## src/rtl/ms_timer.sv

```systemverilog
// ms_timer -- millisecond countdown timer fed by the CPU register file.
//
// A rising edge on start arms the timer with time_ms milliseconds; start
// held low aborts a run and clears the done flag and any pending interrupt.
// done/busy/interrupt are registered and decoded from the next state, so
// done rises exactly time_ms*CYCLES_PER_MS edges after the edge that sees
// the start rise.
//
// Compile-time option: define MS_TIMER_AUTO_RELOAD_EN to add the
// auto_reload input (periodic mode). Without it the timer is one-shot.
module ms_timer #(
   parameter int CLK_FREQ_HZ = 27000000
) (
   input  logic        clk,
   input  logic        rst,
   input  logic [15:0] time_ms,
   input  logic        start,
   input  logic        interrupt_enable,
   input  logic        interrupt_ack,
`ifdef MS_TIMER_AUTO_RELOAD_EN
   input  logic        auto_reload,
`endif
   output logic        done,
   output logic        busy,
   output logic        interrupt
);

   // Prescaler terminal count. CLK_FREQ_HZ is expected to be >= 1000; the
   // clamp keeps the counter well formed if a smaller value slips through.
   localparam int CYCLES_RAW    = CLK_FREQ_HZ / 1000;
   localparam int CYCLES_PER_MS = (CYCLES_RAW < 1) ? 1 : CYCLES_RAW;
   localparam int PRE_W         = (CYCLES_PER_MS > 1) ? $clog2(CYCLES_PER_MS) : 1;

   localparam logic [PRE_W-1:0] PRE_ZERO = PRE_W'(0);
   localparam logic [PRE_W-1:0] PRE_ONE  = PRE_W'(1);
   localparam logic [PRE_W-1:0] PRE_LAST = PRE_W'(CYCLES_PER_MS - 1);

   // FSM encoding; 2'b11 is unused and recovers to IDLE.
   localparam logic [1:0] ST_IDLE    = 2'd0;
   localparam logic [1:0] ST_RUNNING = 2'd1;
   localparam logic [1:0] ST_DONE    = 2'd2;

   // Registered state
   logic [1:0]       state;
   logic             start_q;
   logic [PRE_W-1:0] prescaler;
   logic [15:0]      ms_left;

   // Next-state values
   logic [1:0]       state_nxt;
   logic [PRE_W-1:0] prescaler_nxt;
   logic [15:0]      ms_left_nxt;
   logic             irq_set;
   logic             done_nxt;
   logic             busy_nxt;
   logic             interrupt_nxt;

   // Decoded helpers
   logic             start_rise;
   logic             pre_wrap;
   logic             last_ms;

`ifdef MS_TIMER_AUTO_RELOAD_EN
   // Periodic mode: duration captured at the start rise, and a done flag
   // that survives reloads until start drops.
   logic [15:0]      reload_val;
   logic [15:0]      reload_val_nxt;
   logic             done_sticky;
   logic             done_sticky_nxt;
`endif

   // Edge detect and terminal-count decode, shared by the FSM below.
   always_comb begin
      start_rise = start & ~start_q;
      pre_wrap   = (prescaler == PRE_LAST);
      last_ms    = (ms_left == 16'd1);
   end

   // Next-state, prescaler and millisecond counter logic.
   always_comb begin
      state_nxt     = state;
      prescaler_nxt = prescaler;
      ms_left_nxt   = ms_left;
      irq_set       = 1'b0;
`ifdef MS_TIMER_AUTO_RELOAD_EN
      reload_val_nxt  = reload_val;
      done_sticky_nxt = done_sticky;
`endif

      if (!start) begin
         // Start low wins from any state: abort a run or clear done.
         state_nxt     = ST_IDLE;
         prescaler_nxt = PRE_ZERO;
`ifdef MS_TIMER_AUTO_RELOAD_EN
         done_sticky_nxt = 1'b0;
`endif
      end else begin
         case (state)
            ST_IDLE: begin
               if (start_rise) begin
`ifdef MS_TIMER_AUTO_RELOAD_EN
                  reload_val_nxt = time_ms;
`endif
                  if (time_ms == 16'd0) begin
                     // Zero duration expires immediately; nothing to count.
                     state_nxt = ST_DONE;
                     irq_set   = interrupt_enable;
                  end else begin
                     state_nxt     = ST_RUNNING;
                     ms_left_nxt   = time_ms;
                     prescaler_nxt = PRE_ZERO;
                  end
               end else begin
                  state_nxt = ST_IDLE;
               end
            end

            ST_RUNNING: begin
               if (pre_wrap) begin
                  prescaler_nxt = PRE_ZERO;
                  if (last_ms) begin
                     // Expiry. interrupt_enable is only looked at here.
                     irq_set = interrupt_enable;
`ifdef MS_TIMER_AUTO_RELOAD_EN
                     if (auto_reload) begin
                        // reload_val is never 0 here: a zero request goes
                        // straight from IDLE to DONE.
                        state_nxt       = ST_RUNNING;
                        ms_left_nxt     = reload_val;
                        done_sticky_nxt = 1'b1;
                     end else begin
                        state_nxt   = ST_DONE;
                        ms_left_nxt = 16'd0;
                     end
`else
                     state_nxt   = ST_DONE;
                     ms_left_nxt = 16'd0;
`endif
                  end else begin
                     // ms_left >= 2 here, so no underflow is possible.
                     ms_left_nxt = ms_left - 16'd1;
                  end
               end else begin
                  prescaler_nxt = prescaler + PRE_ONE;
               end
            end

            ST_DONE: begin
               // Hold until start drops; a fresh rise is needed to re-arm.
               state_nxt = ST_DONE;
            end

            default: begin
               // Unreachable encoding: return to a clean idle.
               state_nxt     = ST_IDLE;
               prescaler_nxt = PRE_ZERO;
               ms_left_nxt   = 16'd0;
            end
         endcase
      end
   end

   // Output decode from the next state so flags line up with the transition.
   always_comb begin
      busy_nxt = (state_nxt == ST_RUNNING);
`ifdef MS_TIMER_AUTO_RELOAD_EN
      done_nxt = (state_nxt == ST_DONE) | done_sticky_nxt;
`else
      done_nxt = (state_nxt == ST_DONE);
`endif
      if (irq_set) begin
         // A set in the same cycle as an ack takes priority.
         interrupt_nxt = 1'b1;
      end else if (interrupt_ack || !start) begin
         interrupt_nxt = 1'b0;
      end else begin
         interrupt_nxt = interrupt;
      end
   end

   // State, counters and registered outputs with synchronous reset.
   always_ff @(posedge clk) begin
      if (rst) begin
         state     <= ST_IDLE;
         start_q   <= 1'b0;
         prescaler <= PRE_ZERO;
         ms_left   <= 16'd0;
         done      <= 1'b0;
         busy      <= 1'b0;
         interrupt <= 1'b0;
      end else begin
         state     <= state_nxt;
         start_q   <= start;
         prescaler <= prescaler_nxt;
         ms_left   <= ms_left_nxt;
         done      <= done_nxt;
         busy      <= busy_nxt;
         interrupt <= interrupt_nxt;
      end
   end

`ifdef MS_TIMER_AUTO_RELOAD_EN
   // Periodic-mode reload value and sticky done flag.
   always_ff @(posedge clk) begin
      if (rst) begin
         reload_val  <= 16'd0;
         done_sticky <= 1'b0;
      end else begin
         reload_val  <= reload_val_nxt;
         done_sticky <= done_sticky_nxt;
      end
   end
`endif

endmodule
```

## config.mk

```make
export PLATFORM = asap7
export DESIGN_NAME = ms_timer
export DESIGN_NICKNAME = d
export VERILOG_FILES = /design/src/rtl/ms_timer.sv
export SDC_FILE = /design/constraint.sdc
export NUM_CORES = 1
export LEC_CHECK = 0
export BUFFER_PORTS_ARGS = -buffer_cell BUFx2_ASAP7_75t_R
export CORE_MARGIN = 3
export CORE_UTILIZATION = 53
export CORNER = TC
export CTS_CLUSTER_SIZE = 14
export DETAILED_ROUTE_END_ITERATION = 10
export GPL_TIMING_DRIVEN = 0
export PLACE_DENSITY = 0.76
export RECOVER_POWER = 100
export SKIP_CTS_REPAIR_TIMING = 1
export SLEW_MARGIN = 5
export SYNTH_ARGS = -nofsm -noshare
export SYNTH_HDL_FRONTEND = slang
export SYNTH_SLANG_ARGS = --single-unit
```

## constraint.sdc

```tcl
# times in ps, capacitances in fF
create_clock -name clk -period 315 [get_ports clk]
set_input_delay 31.5 -clock clk [delete_from_list [all_inputs] [get_ports clk]]
set_output_delay 31.5 -clock clk [all_outputs]
set_load 0.5 [all_outputs]
```

=== Word-level counts from Yosys, hierarchy flattened ===
Cells that the tools add are included.
W data, S select, Z words.

* Register bits: 37
* Input bits: 21
* Word-level logic and storage cells: 53

* Add/subtract/negate cells: 2
* Eq/ne operators: 9
* Multiplexer cells: 23
* Bitwise gates (word level): 4
* Reductions and logical operators: 8

{| class="wikitable"
|+ Operators by type and width
! kind !! count
|-
| $mux W16 || 4
|-
| $pmux W16 S3 || 1
|-
| $mux W15 || 3
|-
| $pmux W15 S3 || 1
|-
| $eq A16 B1 Y1 const B || 1
|-
| $logic_not A16 Y1 || 1
|-
| $sub A16 B1 Y16 const B || 1
|-
| $add A15 B1 Y15 const B || 1
|-
| $eq A15 B15 Y1 const B || 1
|-
| $mux W2 || 5
|-
| $mux W1 || 7
|-
| $ne A2 B2 Y1 const B || 3
|-
| $pmux W2 S3 || 1
|-
| $reduce_and A5 Y1 || 1
|-
| $eq A2 B1 Y1 const B || 2
|-
| $eq A2 B2 Y1 const B || 2
|-
| $not A1 Y1 || 3
|-
| $reduce_and A3 Y1 || 1
|-
| $logic_not A2 Y1 || 1
|-
| $pmux W1 S2 || 1
|-
| $reduce_bool A2 Y1 || 1
|-
| $reduce_or A2 Y1 || 1
|-
| $and A1 B1 Y1 || 1
|-
| $logic_not A1 Y1 || 1
|-
| $logic_or A1 B1 Y1 || 1
|}

=== Longest topological paths before layout ===
Gate-level depths: netlist (run 1).

* Depth after elaboration: 6
* Mapped depth: 7

=== Worst setup path before layout (run 1) ===
OpenSTA, ideal clock, no wires.

* Path type: register -> register
* From: reg prescaler[0]
* To: reg prescaler[14]
* Data arrival time: 289.4 ps
* Setup slack: 8.4 ps
* Stages on the path, launching flop included: 8
* Path buffers: 1
* Cell sequence: DFFHQNx1 -> OR3x1 -> BUFx3 -> OR4x1 -> OR3x1 -> OR4x1 -> XNOR2x1 -> AND2x2

* Longest elaborated chain between the ends: 3
* Elaborated cells between the ends (all ways): 4
* Those cells by class: 1 x add/sub; 1 x eq/ne; 2 x mux

{| class="wikitable"
|+ Ends and longest elaborated chain
! item !! RTL line !! text
|-
| start: declaration || 46 || <nowiki>logic [PRE_W-1:0] prescaler;</nowiki>
|-
| start signal: assignment || 194 || <nowiki>prescaler <= prescaler_nxt;</nowiki>
|-
| $add A15 B1 Y15 or $eq A15 B15 Y1 (tied branches) || 144, 75 ||
|-
| $mux W15 (*) || 119 || <nowiki>if (pre_wrap) begin</nowiki>
|-
| $pmux W15 S3 (*) || 98 || <nowiki>case (state)</nowiki>
|}

Mark *: on every way between the ends. The rest lies on a longest branch, timed or not.
A chain may end at the register's enable or synchronous reset.

=== Final worst setup path (run 1) ===
Same ends and word-level chain as after synthesis.

==> metrics.csv, run 1 <==
metric,value,unit
Compound-Gate Fraction of Synth Area,25.5,%
post-synth top area cell,DFFHQNx1,
Total Negative Setup Slacks,0,ps
clk sinks,35,
drt drc,0,
Final Routed Wirelength,658,um
Layout Cells excl Fill,334,
Peak VDD IR,2.00,mV
row cnt,27,
drt wl/cell,1.97,um
Seq cells post-synth,35,
detailed-route via count,2412,
"count leader, synth",DFFHQNx1,
hold crit path type,in2reg,
antenna cells,0,
most common flop cell mapped by yosys,DFFHQNx1,
clock skew,4.62,ps
routability cong.,0.561,
Final Max Slew Viols,0,
DR WL M3,294,um
syn nets,264,
DRT M2 WL,272,um
placed cells,319,
largest family of logic cells by synthesized area,simple AND/OR/NAND/NOR gates,
IO Pins,24,
CTS tree,built,
"Seq/Total Area, Yosys",33.7,%
Post-Synthesis Cells,243,
Global Route Usage Sum,4.32,%
fraction of registers with async set/reset,0,%
Die Y,13.6,um
leak pwr,30.7,nW
"Reg clk slew, reported paths",33,ps
I/O Buffers,22,
Power per Cell Area,8370,nW/um^2
final setup vio count,0,
CP arrival,351,ps
die width,13.6,um
GR Overflow Total,0,
CP required,357,ps
die area,184,sq um
Num CTS Buffers,5,
simple-gate portion of the synthesized area,30.0,%
Fin. Hold Viols,0,
startpoint types,flip-flop,
min cycle time layout,309,ps
latest clock arrival within the worst-skew pair,52,ps
Initial Utilization,55.3,%
post-synthesis adder-cell area fraction,0,%
hold_ws,3.67,ps
Syn Std Cell Area,30.3,sq um
RSZ-0062 raised after global routing,true,
CORE AREA,54.7,sq um
worst slew pin tran,91.7,ps
synth warn,1,
final setup margin,6.14,ps
Max Cap Viol,0,
DRT Pass-1 Iters,3,
Top Layer Used,M5,
Fmax,3240,MHz
Crit. End Element,flip-flop,
nets,300,
Syn Area/Cell,0.125,sq um
XOR/XNOR Fraction of Synth Area,4.29,%
hpwl dp,486,um
H-tree levels,2,
Place WS,-11.0,ps
Final Cycle Share,98.0,%
synthesis-to-layout area growth,14.9,%
Starting DRT DRC Count,77,
vias in the first global route,2205,
relative max-transition margin,71.4,%
status,"complete, no violations",
PnR Total Power,291,uW
post-DR vias/cell,7.22,
worst-path fanout max,5,
Final ANT Viol Nets,0,
largest net degree at the start of global routing,11,
Root Driver,BUFx2,
top post-synthesis cells by area,"DFFHQNx1 (34%), AND2x2 (6.4%), AO21x1 (5.8%), AND3x1 (5.2%), OR3x1 (4.0%)",
Synth top area share,33.7,%
first-pass GRT wire length,1040,um
buffer depth of the longest clock path,2,
critical setup path kind,reg2reg,
M4 Wirelength,47,um
layout cell share with drive strength beyond 1,36.1,%
Netlist cell types,30,
most frequent cells after synthesis,"DFFHQNx1 (35), AND2x2 (22), INVx1 (21)",
[routing by layer]
| layer | track usage (%) | up-vias |
|---|---|---|
| M7 | 0 | - |
| M6 | 0 | 0 |
| M5 | 1.96 | 0 |
| M4 | 1.27 | 24 |
| M3 | 7.87 | 141 |
| M2 | 9.91 | 1290 |
| M1 | - | 957 |
[power by group]
| part | leakage [nW] | switching [mW] | internal (mW) | total (mW) |
|---|---|---|---|---|
| combinational | 22.2 | 0.0379 | 0.0362 | 0.0741 |
| clock | 0.682 | 0.0440 | 0.0307 | 0.0747 |
| sequential | 7.73 | 0.00524 | 0.137 | 0.142 |
| total | 30.7 | 0.0872 | 0.204 | 0.291 |
[area by class of cell]
type | instances | area [sq um]
flip-flops and latches | 35 | 10.2
well taps | 54 | 1.57
multi-input cells | 174 | 18.1
repair buffers | 29 | 2.20
fillers | 306 | 19.9
clock buffers | 8 | 0.671
inverters | 22 | 0.977
plain buffers | 12 | 1.04
[worst paths after layout]
kind / depth (start not counted) / to / from / slack [ps]
worst max-delay path: 7 / prescaler[14]$_SDFFE_PP0P_ / prescaler[0]$_SDFFE_PP0P_ / 6
worst min-delay path: 2 / ms_left[9]$_SDFFE_PP0P_ / rst / 4
worst max register to register: 7 / prescaler[14]$_SDFFE_PP0P_ / prescaler[0]$_SDFFE_PP0P_ / 6
worst min register to register: 2 / prescaler[13]$_SDFFE_PP0P_ / prescaler[13]$_SDFFE_PP0P_ / 68
[state kept, by name, summed over array words and instances, names as in the netlist]
register and flops:
prescaler 15, state 1, done 1, start_q 1, ms_left 16, interrupt 1
[worst max-delay path: stages, from the launching register on]
cell	delay, ps
DFFHQNx1	70
OR3x1	38
BUFx6f	19
OR4x1	44
OR3x1	43
OR4x1	48
XNOR2x1	15
AND2x2	21
[cells in the final DEF, fill, tap and decap left out, types with 7 or more instances in the layout]
| cell | Yosys | final |
|---|---|---|
| DFFHQNx1 | 35 | 35 |
| OAI21x1 | 8 | 8 |
| AND3x1 | 18 | 18 |
| OR3x1 | 14 | 13 |
| NAND2x1 | 13 | 13 |
| OA211x2 | 7 | 7 |
| OA21x2 | 7 | 7 |
| AOI21x1 | 10 | 10 |
| INVx1 | 21 | 21 |
| BUFx2 | 9 | 38 |
| AO32x1 | 9 | 9 |
| AND2x2 | 22 | 22 |
| AO21x1 | 20 | 20 |
| OR4x1 | 10 | 10 |
| BUFx3 | 2 | 7 |
[cells by family after synthesis]
group	count (synthesis)
compound gates	70
xor+xnor	8
buf+inv	34
flops	35
simple gates	96
[metrics by stage]
step	utilization (%)	instance area, sq um
after CTS	62.4	34.1
after detailed placement	61.1	33.4
after floorplan	-	30.3
final	63.6	34.8
after global routing	63.6	34.8
after global placement	61.1	33.4
Power figures use the tool's default switching activity.
==> run 2: changes to the inputs <==
CORE_UTILIZATION = 59   (was 53)
PLACE_DENSITY = 0.8   (was 0.76)
clock period = 350 ps   (was 315 ps; I/O delays follow)
==> metrics.csv, run 2 (same netlist as run 1, synthesis figures left out) <==
metric,value,unit,change
status,"complete, no violations",,unchanged
detailed-route via count,2374,,was 2412
Crit. End Element,flip-flop,,unchanged
drt drc,0,,unchanged
Initial Utilization,62.9,%,was 55.3%
hold_ws,8.47,ps,was 3.67 ps
Max Cap Viol,0,,unchanged
CTS tree,built,,unchanged
GR Overflow Total,0,,unchanged
Root Driver,BUFx2,,unchanged
vias in the first global route,2129,,was 2205
DRT Pass-1 Iters,4,,was 3
clk sinks,35,,unchanged
first-pass GRT wire length,1020,um,was 1040 um
Fin. Hold Viols,0,,unchanged
"commonest non-fill, non-tap cell in the layout",BUFx2,,unchanged
Final Max Slew Viols,0,,unchanged
Die Y,13.2,um,was 13.6 um
die area,173,sq um,was 184 sq um
Final Cycle Share,94.9,%,was 98.0%
die width,13.2,um,was 13.6 um
hold crit path type,in2reg,,unchanged
Global Route Usage Sum,4.40,%,was 4.32%
worst slew pin tran,94.9,ps,was 91.7 ps
clock skew,6.24,ps,was 4.62 ps
Fmax,3010,MHz,was 3240 MHz
CORE AREA,48.1,sq um,was 54.7 sq um
I/O Buffers,22,,unchanged
IO Pins,24,,unchanged
buffer depth of the longest clock path,2,,unchanged
critical setup path kind,reg2reg,,unchanged
Num CTS Buffers,5,,unchanged
worst-path fanout max,8,,was 5
final setup vio count,0,,unchanged
PnR Total Power,261,uW,was 291 uW
post-DR vias/cell,7.35,,was 7.22
antenna cells,0,,unchanged
CP required,395,ps,was 357 ps
Final ANT Viol Nets,0,,unchanged
largest net degree at the start of global routing,11,,unchanged
nets,293,,was 300
RSZ-0062 raised after global routing,false,,was true
Top reg by flops,ms_left,,unchanged
H-tree levels,2,,unchanged
layout cell share with drive strength beyond 1,33.7,%,was 36.1%
latest clock arrival within the worst-skew pair,53,ps,was 52 ps
CP arrival,378,ps,was 351 ps
relative max-transition margin,70.4,%,was 71.4%
synthesis-to-layout area growth,12.2,%,was 14.9%
most frequent cells in the layout,"BUFx2 (38), DFFHQNx1 (35), INVx1 (22), AND2x2 (22), AO21x1 (20)",,"was BUFx2 (38), DFFHQNx1 (35), AND2x2 (22)"
Final Routed Wirelength,641,um,was 658 um
hpwl dp,480,um,was 486 um
"Reg clk slew, reported paths",35,ps,was 33 ps
max reg flops,16,,unchanged
Starting DRT DRC Count,106,,was 77
Peak VDD IR,1.92,mV,was 2.00 mV
Layout Cells excl Fill,323,,was 334
row cnt,25,,was 27
placed cells,315,,was 319
Largest regs,"ms_left (16), prescaler (15)",,unchanged
Total Negative Setup Slacks,0,ps,unchanged
leak pwr,29.0,nW,was 30.7 nW
min cycle time layout,332,ps,was 309 ps
routability cong.,0.539,,was 0.561
startpoint types,flip-flop,,unchanged
Power per Cell Area,7680,nW/um^2,was 8370 nW/um^2
drt wl/cell,1.98,um,was 1.97 um
-- run 2: cell types whose count changed in the layout (fill, tap and decap cells not counted) --
| cell | previous run | this run |
|---|---|---|
| BUFx6f | 2 | 1 |
| OR3x1 | 13 | 14 |
| INVx2 | 1 | 0 |
| BUFx3 | 7 | 1 |
| INVx1 | 21 | 22 |
| OR3x2 | 1 | 0 |
-- run 2: stage by stage --
step,area [sq um],utilization [%],setup WS [ps]
CTS,34.0,70.7,27.2
floorplan,30.3,-,43.4
finish,34.0,70.6,17.8
detailed placement,33.3,69.3,18.8
global placement,33.3,69.3,17.6
global route,34.0,70.6,11.1
-- run 2: layout make-up --
type | instances | area, sq um
fill | 286 | 14.1
sequential | 35 | 10.2
inverter | 22 | 0.962
timing repair buffer | 22 | 1.60
clock buffer | 8 | 0.671
tap | 50 | 1.46
multi-input combinational | 174 | 18.1
buffer | 12 | 0.962
-- run 2: final timing paths --
kind,from,to,slack (ps),cells past startpoint
min reg2reg,prescaler[13]$_SDFFE_PP0P_,prescaler[13]$_SDFFE_PP0P_,70,2
min,rst,ms_left[9]$_SDFFE_PP0P_,8,2
max reg2reg,prescaler[0]$_SDFFE_PP0P_,prescaler[14]$_SDFFE_PP0P_,18,7
max,prescaler[0]$_SDFFE_PP0P_,prescaler[14]$_SDFFE_PP0P_,18,7
-- run 2: per-layer routing --
layer | wire [um] | vias up | track usage [%]
M3 | 271 | 176 | 7.14
M7 | 0 | - | 0
M5 | 42 | 0 | 2.10
M6 | 0 | 0 | 0
M4 | 78 | 21 | 1.87
M2 | 248 | 1235 | 10.5
M1 | - | 942 | -
-- run 2: critical path, cell delays in order, from the launching register on --
cell	delay, ps
DFFHQNx1	74
OR3x1	37
BUFx2	30
OR4x1	51
OR3x1	44
OR4x1	49
XNOR2x1	15
AND2x2	21
-- run 2: power by group --
group	internal (mW)	switching (mW)	total, mW	leakage [nW]
combinational	0.0321	0.0338	0.0659	20.6
sequential	0.123	0.00467	0.128	7.73
clock	0.0277	0.0392	0.0669	0.682
==> run 3: changes to the inputs <==
REMOVE_ABC_BUFFERS = 1   (was unset)
==> metrics.csv, run 3 (same netlist as run 1, synthesis figures left out) <==
metric,value,unit,change
Peak VDD IR,2.58,mV,was 1.92 mV
"commonest non-fill, non-tap cell in the layout",DFFHQNx1,,was BUFx2
DP Area,32.4,sq um,was 33.3 sq um
drt wl/cell,1.98,um,about the same
drt drc,0,,unchanged
latest clock arrival within the worst-skew pair,55,ps,was 53 ps
Finished Cell Area,34.6,sq um,was 34.0 sq um
RSZ-0062 raised after global routing,false,,unchanged
most frequent cells in the layout,"DFFHQNx1 (34), BUFx2 (30), AND2x2 (22)",,"was BUFx2 (38), DFFHQNx1 (35), INVx1 (22), AND2x2 (22), AO21x1 (20)"
Final Cycle Share,95.5,%,was 94.9%
RR Endpoint,ms_left[6]$_SDFFE_PP0P_,,was prescaler[14]$_SDFFE_PP0P_
startpoint types,flip-flop,,unchanged
largest net degree at the start of global routing,27,,was 11
reg-to-reg critical path startpoint,state[0]$_SDFF_PP0_,,was prescaler[0]$_SDFFE_PP0P_
"Reg clk slew, reported paths",35,ps,about the same
Final Routed Wirelength,638,um,was 641 um
Global Route Usage Sum,4.16,%,was 4.40%
Switch Pwr,83.1,uW,was 77.6 uW
Power per Cell Area,8220,nW/um^2,was 7680 nW/um^2
hold wc startpoint,rst,,unchanged
flop-to-flop setup slack,16,ps,was 18 ps
CP required,391,ps,was 395 ps
Initial Utilization,62.9,%,unchanged
post-DR vias/cell,7.60,,was 7.35
M4 Wirelength,84,um,was 78 um
Starting DRT DRC Count,96,,was 106
CP arrival,376,ps,was 378 ps
Root Driver,BUFx2,,unchanged
I/O Buffers,23,,was 22
Final Max Slew Viols,0,,unchanged
Fmax,2990,MHz,was 3010 MHz
hpwl dp,437,um,was 480 um
Num CTS Buffers,5,,unchanged
share of total power in the clock network,31.4,%,was 25.6%
Top reg by flops,ms_left,,unchanged
worst hold endpoint,ms_left[2]$_SDFFE_PP0P_,,was ms_left[9]$_SDFFE_PP0P_
Max Cap Viol,0,,unchanged
critical setup path kind,reg2reg,,unchanged
Die Y,13.2,um,unchanged
Final ANT Viol Nets,0,,unchanged
share of total power in combinational logic,23.4,%,was 25.3%
DRT M2 WL,239,um,was 248 um
row cnt,25,,unchanged
Crit. End Element,flip-flop,,unchanged
Sequential Power Share,45.2,%,was 49.1%
first-pass GRT wire length,966,um,was 1020 um
GR Overflow Total,0,,unchanged
Sw Ratio,29.2,%,was 29.8%
min cycle time layout,334,ps,was 332 ps
synthesis-to-layout area growth,14.3,%,was 12.2%
Largest regs,"ms_left (16), prescaler (15)",,unchanged
final setup vio count,0,,unchanged
antenna cells,0,,unchanged
worst slew pin tran,115,ps,was 94.9 ps
Total Negative Setup Slacks,0,ps,unchanged
final core occ,71.9,%,was 70.6%
PnR Total Power,284,uW,was 261 uW
hold depth,2,,unchanged
DR WL M3,273,um,was 271 um
CTS tree,built,,unchanged
clock skew,5.63,ps,was 6.24 ps
buffer depth of the longest clock path,2,,unchanged
die area,173,sq um,unchanged
clk sinks,35,,unchanged
vias in the first global route,2088,,was 2129
die width,13.2,um,unchanged
CORE AREA,48.1,sq um,unchanged
detailed-route via count,2454,,was 2374
IO Pins,24,,unchanged
leak pwr,30.0,nW,was 29.0 nW
Top Layer Used,M5,,unchanged
nets,293,,unchanged
Internal,201,uW,was 183 uW
hold crit path type,in2reg,,unchanged
H-tree levels,2,,unchanged
relative max-transition margin,63.9,%,was 70.4%
Fin. Hold Viols,0,,unchanged
DRT Pass-1 Iters,3,,was 4
layout cell share with drive strength beyond 1,34.1,%,was 33.7%
max reg flops,16,,unchanged
routability cong.,0.530,,was 0.539
status,"complete, no violations",,unchanged
worst-path fanout max,14,,was 8
FF-to-FF path depth,6,,was 7
-- run 3: changes by cell type in the layout (fill, tap and decap cells not counted), moves of 2 or more --
cell / before / now
BUFx4f: 2 / 0
BUFx2: 38 / 30
BUFx3: 1 / 5
INVx3: 0 / 2
-- run 3: through the flow --
stage	worst slack, ps	hold WS (ps)	std cells
finish	15.8	4.97	323
floorplan	-12.4	29.7	231
CTS	-72.5	3.97	312
global route	7.96	3.42	323
global placement	-71.8	68.0	304
detailed placement	-70.7	68.4	304
-- run 3: worst max path at each step --
| stage | start | endpoint | slack, ps | cells after the start |
|---|---|---|---|---|
| floorplan | state[0]$_SDFF_PP0_ | ms_left[4]$_SDFFE_PP0P_ | -12 | 6 |
| global placement | state[0]$_SDFF_PP0_ | ms_left[6]$_SDFFE_PP0P_ | -72 | 5 |
| detailed placement | state[0]$_SDFF_PP0_ | ms_left[6]$_SDFFE_PP0P_ | -71 | 5 |
| CTS | state[0]$_SDFF_PP0_ | ms_left[6]$_SDFFE_PP0P_ | -72 | 5 |
| global route | state[0]$_SDFF_PP0_ | ms_left[6]$_SDFFE_PP0P_ | 8 | 6 |
| finish | state[0]$_SDFF_PP0_ | ms_left[6]$_SDFFE_PP0P_ | 16 | 6 |
-- run 3: layer usage --
metal	vias to the layer above	GRT usage, %
M1	945	-
M2	1310	9.89
M3	181	6.62
M4	18	1.78
M5	0	2.17
M6	0	0
M7	-	0
-- run 3: cell type report --
cell class	instances	area, sq um
Multi-Input combinational cell	176	18.4
Fill cell	272	13.5
Timing Repair Buffer	32	2.55
Sequential cell	35	10.2
Clock buffer	6	0.802
Inverter	22	0.977
Tap cell	50	1.46
Clock inverter	2	0.146
-- run 3: power groups by stage --
stage	registers [mW]	clock network, mW	logic [mW]
5_1_grt	0.129	0.0934	0.0693
2_1_floorplan	0.133	0	0.0507
6_report	0.129	0.0893	0.0665
4_1_cts	0.128	0.0895	0.0613
3_5_place_dp	0.134	0	0.0612
3_3_place_gp	0.134	0	0.0610
-- run 3: worst max-delay path, cell delays in order (launching register included) --
cell and delay [ps]:
DFFHQNx2 93, INVx2 40, NAND2x2 34, AOI21x1 17, BUFx6f 23, NOR3x1 57
AO33x2 53
